===== src/rtl/double_pkg.sv =====
// Shared definitions for the double-precision tap delay line: data width,
// the +0.0 constant and the delay-line state encoding.
package double_pkg;

    localparam int          DOUBLE_W        = 64;
    localparam logic [63:0] DOUBLE_POS_ZERO = 64'h0000_0000_0000_0000;

    typedef enum logic [1:0] {
        ST_IDLE   = 2'd0,
        ST_SCAN   = 2'd1,
        ST_TAIL   = 2'd2,
        ST_COMMIT = 2'd3
    } dl_state_t;

endpackage


===== src/rtl/double_tap_ram.sv =====
// Simple dual-port tap storage: one write port, one read port with a
// registered output. Array contents are intentionally left unreset.
module double_tap_ram
    import double_pkg::*;
#(
    parameter int DEPTH = 16,
    parameter int AW    = $clog2(DEPTH)
) (
    input  logic                clk_operation,
    input  logic                rst,
    input  logic                we,
    input  logic [AW-1:0]       waddr,
    input  logic [DOUBLE_W-1:0] wdata,
    input  logic                re,
    input  logic [AW-1:0]       raddr,
    output logic [DOUBLE_W-1:0] rdata
);

    logic [DOUBLE_W-1:0] mem [DEPTH];

    always_ff @(posedge clk_operation) begin
        if (we) begin
            mem[waddr] <= wdata;
        end
    end

    always_ff @(posedge clk_operation or negedge rst) begin
        if (!rst) begin
            rdata <= '0;
        end else if (re) begin
            rdata <= mem[raddr];
        end
    end

endmodule


===== src/rtl/double_tap_delay_line.sv =====
// Circular history of DEPTH double samples, streamed newest-to-oldest on request.
// Optional build macro DELAY_ZERO_FILL_EN replaces never-written taps with +0.0.
//
// state  | meaning
// IDLE   | samples written directly; scan_start accepted
// SCAN   | one RAM read per cycle at (base - k), k = 0..DEPTH-1
// TAIL   | last tap presented from the RAM read register
// COMMIT | sample held back during the scan is written, then back to IDLE
module double_tap_delay_line
    import double_pkg::*;
#(
    parameter  int DEPTH = 16,
    localparam int AW    = $clog2(DEPTH)
) (
    input  logic                clk_operation,
    input  logic                rst,
    input  logic [DOUBLE_W-1:0] double_in,
    input  logic                ready,
    input  logic                scan_start,
    output logic [DOUBLE_W-1:0] tap_out,
    output logic                tap_valid,
    output logic [AW-1:0]       tap_idx,
    output logic                tap_last,
    output logic                busy,
    output logic                full,
    output logic                overrun
);

    dl_state_t           state, state_nx;
    logic [AW-1:0]       wp, base, k, raddr;
    logic [AW:0]         fill;
    logic [DOUBLE_W-1:0] pend, wdata, rdata;
    logic                pend_vld, we, scan_rd, in_idle, in_commit;

    always_ff @(posedge clk_operation or negedge rst) begin
        if (!rst) begin
            state <= ST_IDLE;
        end else begin
            state <= state_nx;
        end
    end

    always_comb begin
        state_nx = state;
        case (state)
            ST_IDLE:   if (scan_start) state_nx = ST_SCAN;
            ST_SCAN:   if (k == AW'(DEPTH - 1)) state_nx = ST_TAIL;
            ST_TAIL:   state_nx = ST_COMMIT;
            ST_COMMIT: state_nx = ST_IDLE;
            default:   state_nx = ST_IDLE;
        endcase
    end

    // A ready arriving in COMMIT is newer than the pending sample, so it is the one committed.
    always_comb begin
        busy      = (state != ST_IDLE);
        in_idle   = (state == ST_IDLE);
        in_commit = (state == ST_COMMIT);
        scan_rd   = (state == ST_SCAN);
        we        = 1'b0;
        wdata     = double_in;
        if (in_idle) begin
            we = ready;
        end else if (in_commit) begin
            we    = ready | pend_vld;
            wdata = ready ? double_in : pend;
        end
    end

    always_ff @(posedge clk_operation or negedge rst) begin
        if (!rst) begin
            wp   <= '0;
            fill <= '0;
        end else if (we) begin
            wp <= wp + AW'(1);
            if (fill != (AW+1)'(DEPTH)) begin
                fill <= fill + (AW+1)'(1);
            end
        end
    end

    always_ff @(posedge clk_operation or negedge rst) begin
        if (!rst) begin
            base <= '0;
            k    <= '0;
        end else if (in_idle && scan_start) begin
            base <= ready ? wp : wp - AW'(1);
            k    <= '0;
        end else if (scan_rd) begin
            k <= k + AW'(1);
        end
    end

    always_ff @(posedge clk_operation or negedge rst) begin
        if (!rst) begin
            pend     <= '0;
            pend_vld <= 1'b0;
            overrun  <= 1'b0;
        end else begin
            overrun <= busy && ready && pend_vld;
            if (in_commit) begin
                pend_vld <= 1'b0;
            end else if (busy && ready) begin
                pend     <= double_in;
                pend_vld <= 1'b1;
            end
        end
    end

    assign raddr = base - k;

    double_tap_ram #(.DEPTH(DEPTH), .AW(AW)) u_ram (
        .clk_operation (clk_operation),
        .rst           (rst),
        .we            (we),
        .waddr         (wp),
        .wdata         (wdata),
        .re            (scan_rd),
        .raddr         (raddr),
        .rdata         (rdata)
    );

    always_ff @(posedge clk_operation or negedge rst) begin
        if (!rst) begin
            tap_valid <= 1'b0;
            tap_idx   <= '0;
            tap_last  <= 1'b0;
        end else begin
            tap_valid <= scan_rd;
            tap_idx   <= scan_rd ? k : '0;
            tap_last  <= scan_rd && (k == AW'(DEPTH - 1));
        end
    end

`ifdef DELAY_ZERO_FILL_EN
    logic zero_tap;

    always_ff @(posedge clk_operation or negedge rst) begin
        if (!rst) begin
            zero_tap <= 1'b0;
        end else begin
            zero_tap <= scan_rd && ({1'b0, k} >= fill);
        end
    end

    assign tap_out = (tap_valid && !zero_tap) ? rdata : DOUBLE_POS_ZERO;
`else
    assign tap_out = tap_valid ? rdata : DOUBLE_POS_ZERO;
`endif

    assign full = (fill == (AW+1)'(DEPTH));

endmodule

===== config.mk =====
export PLATFORM = ihp-sg13g2
export DESIGN_NAME = double_tap_delay_line
export DESIGN_NICKNAME = d
export VERILOG_FILES = /design/src/rtl/double_pkg.sv /design/src/rtl/double_tap_ram.sv /design/src/rtl/double_tap_delay_line.sv
export SDC_FILE = /design/constraint.sdc
export NUM_CORES = 1
export LEC_CHECK = 0
export ABC_CLOCK_PERIOD_IN_PS = 1700
export BUFFER_PORTS_ARGS = -buffer_cell sg13g2_buf_2
export CAP_MARGIN = 25
export CORE_ASPECT_RATIO = 0.5
export CORE_UTILIZATION = 30
export CTS_CLUSTER_SIZE = 8
export DETAILED_ROUTE_END_ITERATION = 16
export SYNTH_ARGS = -nofsm -noshare
export SYNTH_HDL_FRONTEND = slang
export SYNTH_SLANG_ARGS = --single-unit

===== constraint.sdc =====
create_clock -name clk_operation -period 1.7 [get_ports clk_operation]
set_input_delay 0.255 -clock clk_operation [delete_from_list [all_inputs] [get_ports clk_operation]]
set_output_delay 0.255 -clock clk_operation [all_outputs]
set_load 0.02 [all_outputs]

==> results.tsv, run 1 <==
metric	value	unit
p_clk_frac	0.211	
final-seq-area	57800	µm²
synth_cells	5328	
power.density	1010	nW/µm²
htreeDepth	5	
multi_input_area	35000	µm²
clk_path_buf_depth	4	
crit_path_cell_trace	dlygate4sd3_1 -> buf_2 -> or2_1 -> a22oi_1 -> buf_2 -> nand3b_1 -> buf_2 -> nor2_2 -> buf_8 -> buf_8 -> buf_1 -> nor2_1 -> a21oi_1	
place_inst	6956	
reg2reg_setup_slack	0.06	ns
finalNonFillerCells	7252	
synth_cell_type_count	35	
finalHoldWorstSlack	0.130	ns
portBuffers	140	
path_delay_family	buffers and inverters	
antenna_found_initial	0	
grt_max_degree	17	
routed_wl	203	mm
drive_gt1_frac	0.132	
power_frac_comb	0.368	
path_common_cell	buf_2	
post_drt_wl_per_cell	28.0	µm
fill_cells	21000	
globalplace.congestion	0.435	
setup_viol	0	
insertion_delay	0.42	ns
dr_total_vias	41600	
first_pass_iters	5	
core_area	343000	µm²
max_cap_viol_count	0	
timing.fmax	602	MHz
p_switching	35.7	mW
skew	0.0106	ns
rows	109	
clkTransAtPathRegs	0.02	ns
cts_tree	built	
track_usage	0.0655	
cts_made_buffers	197	
maxSlewHeadroom	0.842	
drc	0	
grt_pass1_vias	42900	
r2r_end	u_ram.rdata[55]$_DFFE_PN0P_	
die_y	451	µm
critPathMaxStageDelay	0.35	ns
worstSetupStartpointType	primary input	
die_area	391000	µm²
crit_required	1.99	ns
ant_nets	0	
grt_overflow	0	
p_int	90.2	mW
ios	141	
die_w	867	µm
period_needed	1.66	ns
worstPathMaxFanout	8	
tightest_slew	0.397	ns
cp-end-kind	flop	
reg2regPathDepth	9	
rsz0062_at_grt	true	
drv_fanout	1	
p_leak	14500	nW
holdCritPathClass	in2async	
yosysWarningCount	1	
mappedNetlistArea	104000	µm²
synth-seq-cells	1179	
violations	max-fanout violations	
worst_slack	0.0393	ns
crit_type	in2reg	
tapCellCount	0	
dpl.hpwl	156	mm
synth-seq-area-share	0.556	
slew_violations	0	
layout.nets	7308	
reg2reg_from	k[0]$_DFFE_PN0P_	
preCtsSetupSlack	-0.148	ns
grt_pass1_wl	308	mm
floorplan.initialDensity	0.303	
finalHoldViolCount	0	
peakVddDrop	22600	µV
seqPwrFrac	0.420	
crit_path_top_delay_cell	dlygate4sd3_1	
root_buffer	buf_16	
synth.avg_cell_area	19.5	µm²
status	finished with violations	
viasPerCell	5.74	
fin_tns_setup	0	ns
cp.arrival	1.95	ns
period_share	0.977	
crit_buf_inv	7	
cts.sinks	1179	
area_delta_synth_final	20.0	%
swShare	0.284	
dr.first_iter.drc_count	1959	
kinds of logic after synthesis:
logic type / Yosys count / synth area share
flip-flops: 1179 / 0.556
buffers and inverters: 579 / 0.107
XOR/XNOR: 19 / 0.00265
AO/OA/AOI/OAI: 1300 / 0.118
multiplexers: 194 / 0.0585
AND/OR/NAND/NOR: 2056 / 0.157
other: 1 / 0.0000699
placed cells by master, fill, tap and decap left out, types with 3 or more instances in the layout:
cell,instances
nor2_2,13
buf_1,536
dfrbpq_1,1175
nor2b_1,67
dfrbpq_2,4
nand2b_1,7
a22oi_1,66
xnor2_1,14
a21oi_1,1092
xor2_1,5
buf_2,349
dlygate4sd3_1,66
nand3b_1,3
nand3_1,132
inv_1,8
a21oi_2,3
nor3_1,70
a21o_1,3
mux2_1,65
tiehi,1024
nor2_1,1288
nand2_1,266
buf_4,84
nor2b_2,3
o21ai_1,72
mux4_1,128
buf_8,218
nor3_2,64
a221oi_1,64
and2_1,134
buf_16,218
cells in the mapped netlist:
master	n	area share
a21o_1	3	0.00037
a21oi_1	1093	0.095
a21oi_2	2	0.00028
a221oi_1	64	0.0089
a22oi_1	66	0.0069
and2_1	136	0.012
and3_1	2	0.00024
buf_1	25	0.0017
buf_16	58	0.025
buf_2	122	0.011
buf_4	156	0.022
buf_8	206	0.047
dfrbpq_1	1179	0.56
dlygate4sd2_1	4	0.00056
inv_1	8	0.00042
mux2_1	65	0.011
mux2_2	1	0.00019
mux4_1	128	0.047
nand2_1	266	0.019
nand2b_1	7	0.00061
nand3_1	132	0.012
nand3b_1	3	0.00037
nor2_1	1288	0.090
nor2_2	13	0.0014
nor2b_1	68	0.0059
nor2b_2	2	0.00024
nor3_1	70	0.0061
nor3_2	64	0.010
nor4_1	1	0.00010
o21ai_1	72	0.0063
or2_1	2	0.00017
or3_1	2	0.00024
tiehi	1	0.000070
xnor2_1	14	0.0020
xor2_1	5	0.00070
worst max-delay path by stage:
stage	end	startpoint	cells past startpoint	slack [ns]
2_1_floorplan	u_ram.rdata[23]$_DFFE_PN0P_	k[0]$_DFFE_PN0P_	10	0.20
3_3_place_gp	u_ram.rdata[55]$_DFFE_PN0P_	k[1]$_DFFE_PN0P_	8	-0.04
3_5_place_dp	u_ram.mem[2][0]$_DFFE_PP_	ready	11	-0.15
4_1_cts	u_ram.mem[2][63]$_DFFE_PP_	state[0]$_DFFE_PN0P_	10	0.00008
5_1_grt	u_ram.rdata[55]$_DFFE_PN0P_	k[1]$_DFFE_PN0P_	9	-0.06
6_report	u_ram.mem[11][6]$_DFFE_PP_	ready	13	0.04
stage by stage:
step           power [mW]  cell area (µm²)  utilization
2_1_floorplan        90.8           111000            -
3_3_place_gp         98.2           114000        0.332
3_5_place_dp         99.0           114000        0.332
4_1_cts               126           124000        0.363
5_1_grt               132           125000        0.364
6_report              126           125000        0.364
power groups by stage:
stage | Clock, mW | Combinational [mW] | Sequential [mW]
global placement | 0 | 45.0 | 53.1
detailed placement | 0 | 45.7 | 53.3
global route | 27.8 | 50.6 | 53.6
floorplan | 0 | 38.7 | 52.0
finish | 26.6 | 46.4 | 53.0
CTS | 26.8 | 46.0 | 53.0
layer usage:
layer   routed length, µm  vias to the layer above  track usage
Metal5                 16                        -            0
Metal4               3250                        3    0.0000105
Metal3              89400                      476        0.107
Metal2             110000                    19200        0.159
Metal1                  -                    21900            -
repair_timing:
action                                  in CTS  in global routing
pin swaps                                    3                 14
resized for setup                            4                 43
setup buffers                                1                 18
endpoints found under the hold margin       66                  0
endpoints found under the setup margin      94                340
hold buffers                                66                  0
area by class of cell:
class | count | area share
inverters | 8 | 0.000349
multi-input cells | 3569 | 0.281
diodes | 1 | 0.0000437
flip-flops and latches | 1179 | 0.463
tie cells | 1024 | 0.0596
repair buffers | 1261 | 0.119
clock buffers | 210 | 0.0764
flip-flops by register name (all words and copies together), names as in the netlist:
| name | flops |
|---|---|
| base | 4 |
| fill | 5 |
| k | 4 |
| overrun | 1 |
| pend | 64 |
| pend_vld | 1 |
| state | 2 |
| tap_idx | 4 |
| tap_last | 1 |
| tap_valid | 1 |
| u_ram.mem | 1024 |
| u_ram.rdata | 64 |
| wp | 4 |
(Power assumes the default switching activity.)
==> inputs of run 2 (changes only) <==
--- a/config.mk
+++ b/config.mk
@@ -5,7 +5,7 @@
 export SDC_FILE = /design/constraint.sdc
 export NUM_CORES = 1
 export LEC_CHECK = 0
-export ABC_CLOCK_PERIOD_IN_PS = 1700
+export ABC_CLOCK_PERIOD_IN_PS = 1950
 export BUFFER_PORTS_ARGS = -buffer_cell sg13g2_buf_2
 export CAP_MARGIN = 25
 export CORE_ASPECT_RATIO = 0.5
==> constraint.sdc (replaced) <==
create_clock -name clk_operation -period 1.95 [get_ports clk_operation]
set_input_delay 0.2925 -clock clk_operation [delete_from_list [all_inputs] [get_ports clk_operation]]
set_output_delay 0.2925 -clock clk_operation [all_outputs]
set_load 0.02 [all_outputs]
==> run 2 against run 1 <==
The run still ends with max-fanout violations unresolved. Clock-buffer cell count unchanged. Clock power down 12%. Register-to-register slack better by 0.06 ns. Cell count down 1.2%. First-iteration DRC count up 4.1%. Routed wire length down 1.3%. Sequential power down 13%. Final area down 2.3%. Critical path type is now reg2reg.
==> results.tsv, run 2 (same netlist as run 1, synthesis figures left out) <==
metric	value	unit
status	finished with violations	
violations	max-fanout violations	
layout.nets	7221	
grt_overflow	0	
path_common_cell	buf_2	
ios	141	
die_y	451	µm
grt_max_degree	17	
crit_type	reg2reg	
p_leak	14600	nW
reg2regPathDepth	7	
worstSetupStartpointType	flop	
viasPerCell	5.77	
clkTransAtPathRegs	0.03	ns
track_usage	0.0647	
die_w	867	µm
holdCritPathClass	in2reg	
crit_path_top_delay_cell	mux4_1	
routed_wl	201	mm
dr_total_vias	41400	
portBuffers	140	
power_frac_comb	0.352	
final_cell_mix	nor2_1, dfrbpq_1, a21oi_1	
first_pass_iters	5	
rsz0062_at_grt	false	
floorplan.initialDensity	0.303	
slew_violations	0	
holdPathStages	3	
final_common_cell	nor2_1	
finalHoldViolCount	0	
r2r_end	u_ram.rdata[52]$_DFFE_PN0P_	
post_dp_cell_area	111000	µm²
preCtsSetupSlack	-0.00457	ns
drive_gt1_frac	0.107	
holdPathEnd	state[0]$_DFFE_PN0P_	
htreeDepth	5	
power.density	880	nW/µm²
swShare	0.284	
period_needed	1.83	ns
cts.sinks	1179	
worstPathMaxFanout	8	
largestRegisters	u_ram.mem: 1024 flops, pend: 64 flops, u_ram.rdata: 64 flops	
worst_slack	0.116	ns
grt_pass1_wl	305	mm
drv_fanout	1	
insertion_delay	0.43	ns
core_area	343000	µm²
globalplace.congestion	0.437	
period_share	0.940	
cts_tree	built	
cp.arrival	2.12	ns
cts_made_buffers	197	
clk_path_buf_depth	4	
p_clk_frac	0.217	
rows	109	
root_buffer	buf_16	
seqPwrFrac	0.431	
area_delta_synth_final	17.2	%
grt_pass1_vias	42900	
busiest_layer	Metal2	
hp-start	scan_start	
metal2_usage	0.156	
dpl.hpwl	154	mm
grtUsagemetal3	0.106	
ant_nets	0	
cp-end-kind	flop	
setup_viol	0	
crit_path_cell_trace	xnor2_1 -> buf_2 -> buf_4 -> buf_2 -> mux4_1 -> a221oi_1 -> o21ai_1	
p_switching	30.5	mW
peakVddDrop	58900	µV
final_area	122000	µm²
max_cap_viol_count	0	
reg2reg_setup_slack	0.12	ns
skew	0.0105	ns
regMostFlops	u_ram.mem	
dr.first_iter.drc_count	2040	
timing.fmax	545	MHz
drc	0	
antenna_found_initial	1	
reg2reg_from	k[0]$_DFFE_PN0P_	
p_int	76.7	mW
crit_required	2.24	ns
tightest_slew	0.492	ns
post_drt_wl_per_cell	28.0	µm
grt_use_metal4	0.000606	
die_area	391000	µm²
critPathMaxStageDelay	0.28	ns
tapCellCount	0	
largest_reg_flops	1024	
maxSlewHeadroom	0.804	
run 2: final cells by class:
type	count	area, µm²
clock buffers	210	9530
flip-flops and latches	1179	57800
multi-input cells	3569	35000
tie cells	1024	7430
diodes	1	5.44
fillers	21200	221000
repair buffers	1174	12000
inverters	8	43.5
run 2: worst max-delay path, delay by kind of cell, from the launching register on:
kind                   cells  cell delay [ns]
multiplexers               1             0.28
flip-flops                 1             0.27
AO/OA/AOI/OAI              2             0.25
buffers and inverters      3             0.66
XOR/XNOR                   1             0.23
run 2: power by group through the flow:
stage	combinational, mW	sequential [mW]	clock [mW]
floorplan	33.7	45.4	0
global placement	37.0	46.4	0
detailed placement	37.6	46.5	0
CTS	37.8	46.3	23.4
global route	41.2	46.8	24.3
finish	37.7	46.2	23.3
run 2: stage by stage:
| step | TNS (ns) | util | std cells | power [mW] | hold WS, ns |
|---|---|---|---|---|---|
| 5_1_grt | 0 | 0.355 | 7164 | 112 | 0.0101 |
| 3_3_place_gp | 0 | 0.324 | 6883 | 83.4 | 0.272 |
| 4_1_cts | 0 | 0.355 | 7155 | 108 | 0.00402 |
| 6_report | 0 | 0.355 | 7165 | 107 | 0.101 |
| 3_5_place_dp | -0.00457 | 0.324 | 6883 | 84.1 | 0.275 |
| 2_1_floorplan | 0 | - | 6351 | 79.1 | 0.259 |
run 2: timing repair:
item | 4_1_cts | 5_1_grt
hold buffers | 62 | 2
setup buffers | 0 | 7
gates resized for setup | 0 | 7
endpoints found under the setup margin | 0 | 54
endpoints found under the hold margin | 62 | 2
run 2: layer usage:
layer	part of all wire	routed length [µm]
Metal3	0.45	89300
Metal2	0.54	107000
Metal4	0.019	3880
Metal5	0.00016	32
run 2: worst max path at each step:
stage                                     from                     endpoint  slack (ns)  cells after the start
after floorplan               k[0]$_DFFE_PN0P_  u_ram.rdata[23]$_DFFE_PN0P_        0.45                     10
after global placement                   ready   u_ram.mem[13][8]$_DFFE_PP_        0.04                      9
after detailed placement                 ready  u_ram.mem[13][17]$_DFFE_PP_      -0.005                      9
after CTS                  tap_valid$_DFF_PN0_                  tap_out[52]       0.004                      5
after global routing      state[1]$_DFFE_PN0P_    u_ram.mem[8][4]$_DFFE_PP_        0.01                      9
final                         k[0]$_DFFE_PN0P_  u_ram.rdata[52]$_DFFE_PN0P_        0.12                      7
==> inputs of run 3 (changes only) <==
--- a/config.mk
+++ b/config.mk
@@ -12,6 +12,7 @@
 export CORE_UTILIZATION = 30
 export CTS_CLUSTER_SIZE = 8
 export DETAILED_ROUTE_END_ITERATION = 16
+export MAX_ROUTING_LAYER = Metal4
 export SYNTH_ARGS = -nofsm -noshare
 export SYNTH_HDL_FRONTEND = slang
 export SYNTH_SLANG_ARGS = --single-unit
==> run 3 against run 2 <==
The run still ends with max-fanout violations unresolved. Sequential cell count did not move. Largest power group unchanged. Die area unchanged. Critical path type unchanged. Global-route usage increased by 2.4 points. Largest cell class unchanged. Clock-buffer cell count stayed put. Clock skew is 0.0047 ns higher. Clock power about the same. Critical endpoint unchanged. Critical path depth stayed put. Final area hardly changed. Register-to-register slack barely moved. Highest routed layer is now Metal4. Routed wire length hardly changed.
==> results.tsv, run 3 (same netlist as run 1, synthesis figures left out) <==
metric	value	unit
status	finished with violations	
violations	max-fanout violations	
cts.sinks	1179	
final_common_cell	nor2_1	
floorplan.initialDensity	0.303	
tightest_slew	0.486	ns
grt_pass1_vias	43200	
max_cap_viol_count	0	
die_y	451	µm
preCtsSetupSlack	-0.00457	ns
ios	141	
largestRegisters	u_ram.mem: 1024 flops, pend: 64 flops, u_ram.rdata: 64 flops	
insertion_delay	0.43	ns
layout.nets	7221	
post_dp_cell_area	111000	µm²
clkTransAtPathRegs	0.03	ns
peakVddDrop	58500	µV
crit_required	2.24	ns
dpl.hpwl	154	mm
drv_fanout	1	
p_total	107	mW
skew	0.0153	ns
finalHoldWorstSlack	0.107	ns
holdCritPathClass	in2reg	
portBuffers	140	
p_leak	14600	nW
finalHoldViolCount	0	
crit_type	reg2reg	
area_delta_synth_final	17.2	%
period_needed	1.83	ns
htreeDepth	5	
cp.arrival	2.12	ns
fin_tns_setup	0	ns
largest_reg_flops	1024	
grt_pass1_wl	305	mm
grt_overflow	0	
period_share	0.940	
final_cell_mix	nor2_1, dfrbpq_1, a21oi_1	
maxSlewHeadroom	0.806	
final_util	0.355	
worstSetupStartpointType	flop	
cts_made_buffers	197	
power.density	880	nW/µm²
ant_nets	0	
dr.first_iter.drc_count	1904	
regMostFlops	u_ram.mem	
antenna_found_initial	1	
rows	109	
finalNonFillerCells	7164	
cp-end-kind	flop	
core_area	343000	µm²
cts_tree	built	
setup_viol	0	
slew_violations	0	
dr_total_vias	41300	
root_buffer	buf_16	
die_area	391000	µm²
globalplace.congestion	0.534	
grt_max_degree	17	
worstPathMaxFanout	8	
drc	0	
reg2reg_setup_slack	0.12	ns
die_w	867	µm
post_drt_wl_per_cell	28.0	µm
tapCellCount	0	
place_inst	6883	
timing.fmax	546	MHz
worst_slack	0.117	ns
rsz0062_at_grt	false	
track_usage	0.0891	
fill_cells	21200	
drive_gt1_frac	0.106	
final_area	122000	µm²
viasPerCell	5.76	
routed_wl	200	mm
clk_path_buf_depth	4	
antenna_cells	0	
first_pass_iters	5	
[run 3: path summary, 6_finish.rpt]
check / startpoint / end / depth (start not counted)
max in group asynchronous: rst / pend[29]$_DFFE_PN0P_ / 4
hold / removal: scan_start / state[0]$_DFFE_PN0P_ / 3
setup / recovery: k[0]$_DFFE_PN0P_ / u_ram.rdata[52]$_DFFE_PN0P_ / 7
setup reg to reg: k[0]$_DFFE_PN0P_ / u_ram.rdata[52]$_DFFE_PN0P_ / 7
hold reg to reg: fill[4]$_DFFE_PN0P_ / fill[4]$_DFFE_PN0P_ / 1
min in group asynchronous: rst / u_ram.rdata[0]$_DFFE_PN0P_ / 2
[run 3: final cells by class]
type	count	area [µm²]	share of cell area
Timing Repair Buffer	1174	12000	0.0989
Sequential cell	1179	57800	0.474
Clock buffer	210	9530	0.0782
Inverter	8	43.5	0.000358
Multi-Input combinational cell	3569	35000	0.287
Tie cell	1024	7430	0.0610
[run 3: critical path, stage by stage, from the launching register on]
cell	delay (ns)
dfrbpq_1	0.27
xnor2_1	0.23
buf_2	0.24
buf_4	0.21
buf_2	0.22
mux4_1	0.28
a221oi_1	0.17
o21ai_1	0.08
[run 3: timing repair]
item,CTS,global route
setup buffers,0,7
hold buffers,62,2
setup endpoints to repair,0,55
hold endpoints to repair,62,2
gates resized for setup,0,5
[run 3: routing by layer]
layer	GRT usage	routed length, µm
Metal2	0.156	107000
Metal3	0.106	89200
Metal4	0.000679	4390
Metal5	-	0
[run 3: power by group]
part / total [mW] / internal (mW) / switching (mW)
Sequential: 46.2 / 43.5 / 2.67
Combinational: 37.6 / 17.5 / 20.2
Clock: 23.3 / 15.7 / 7.61
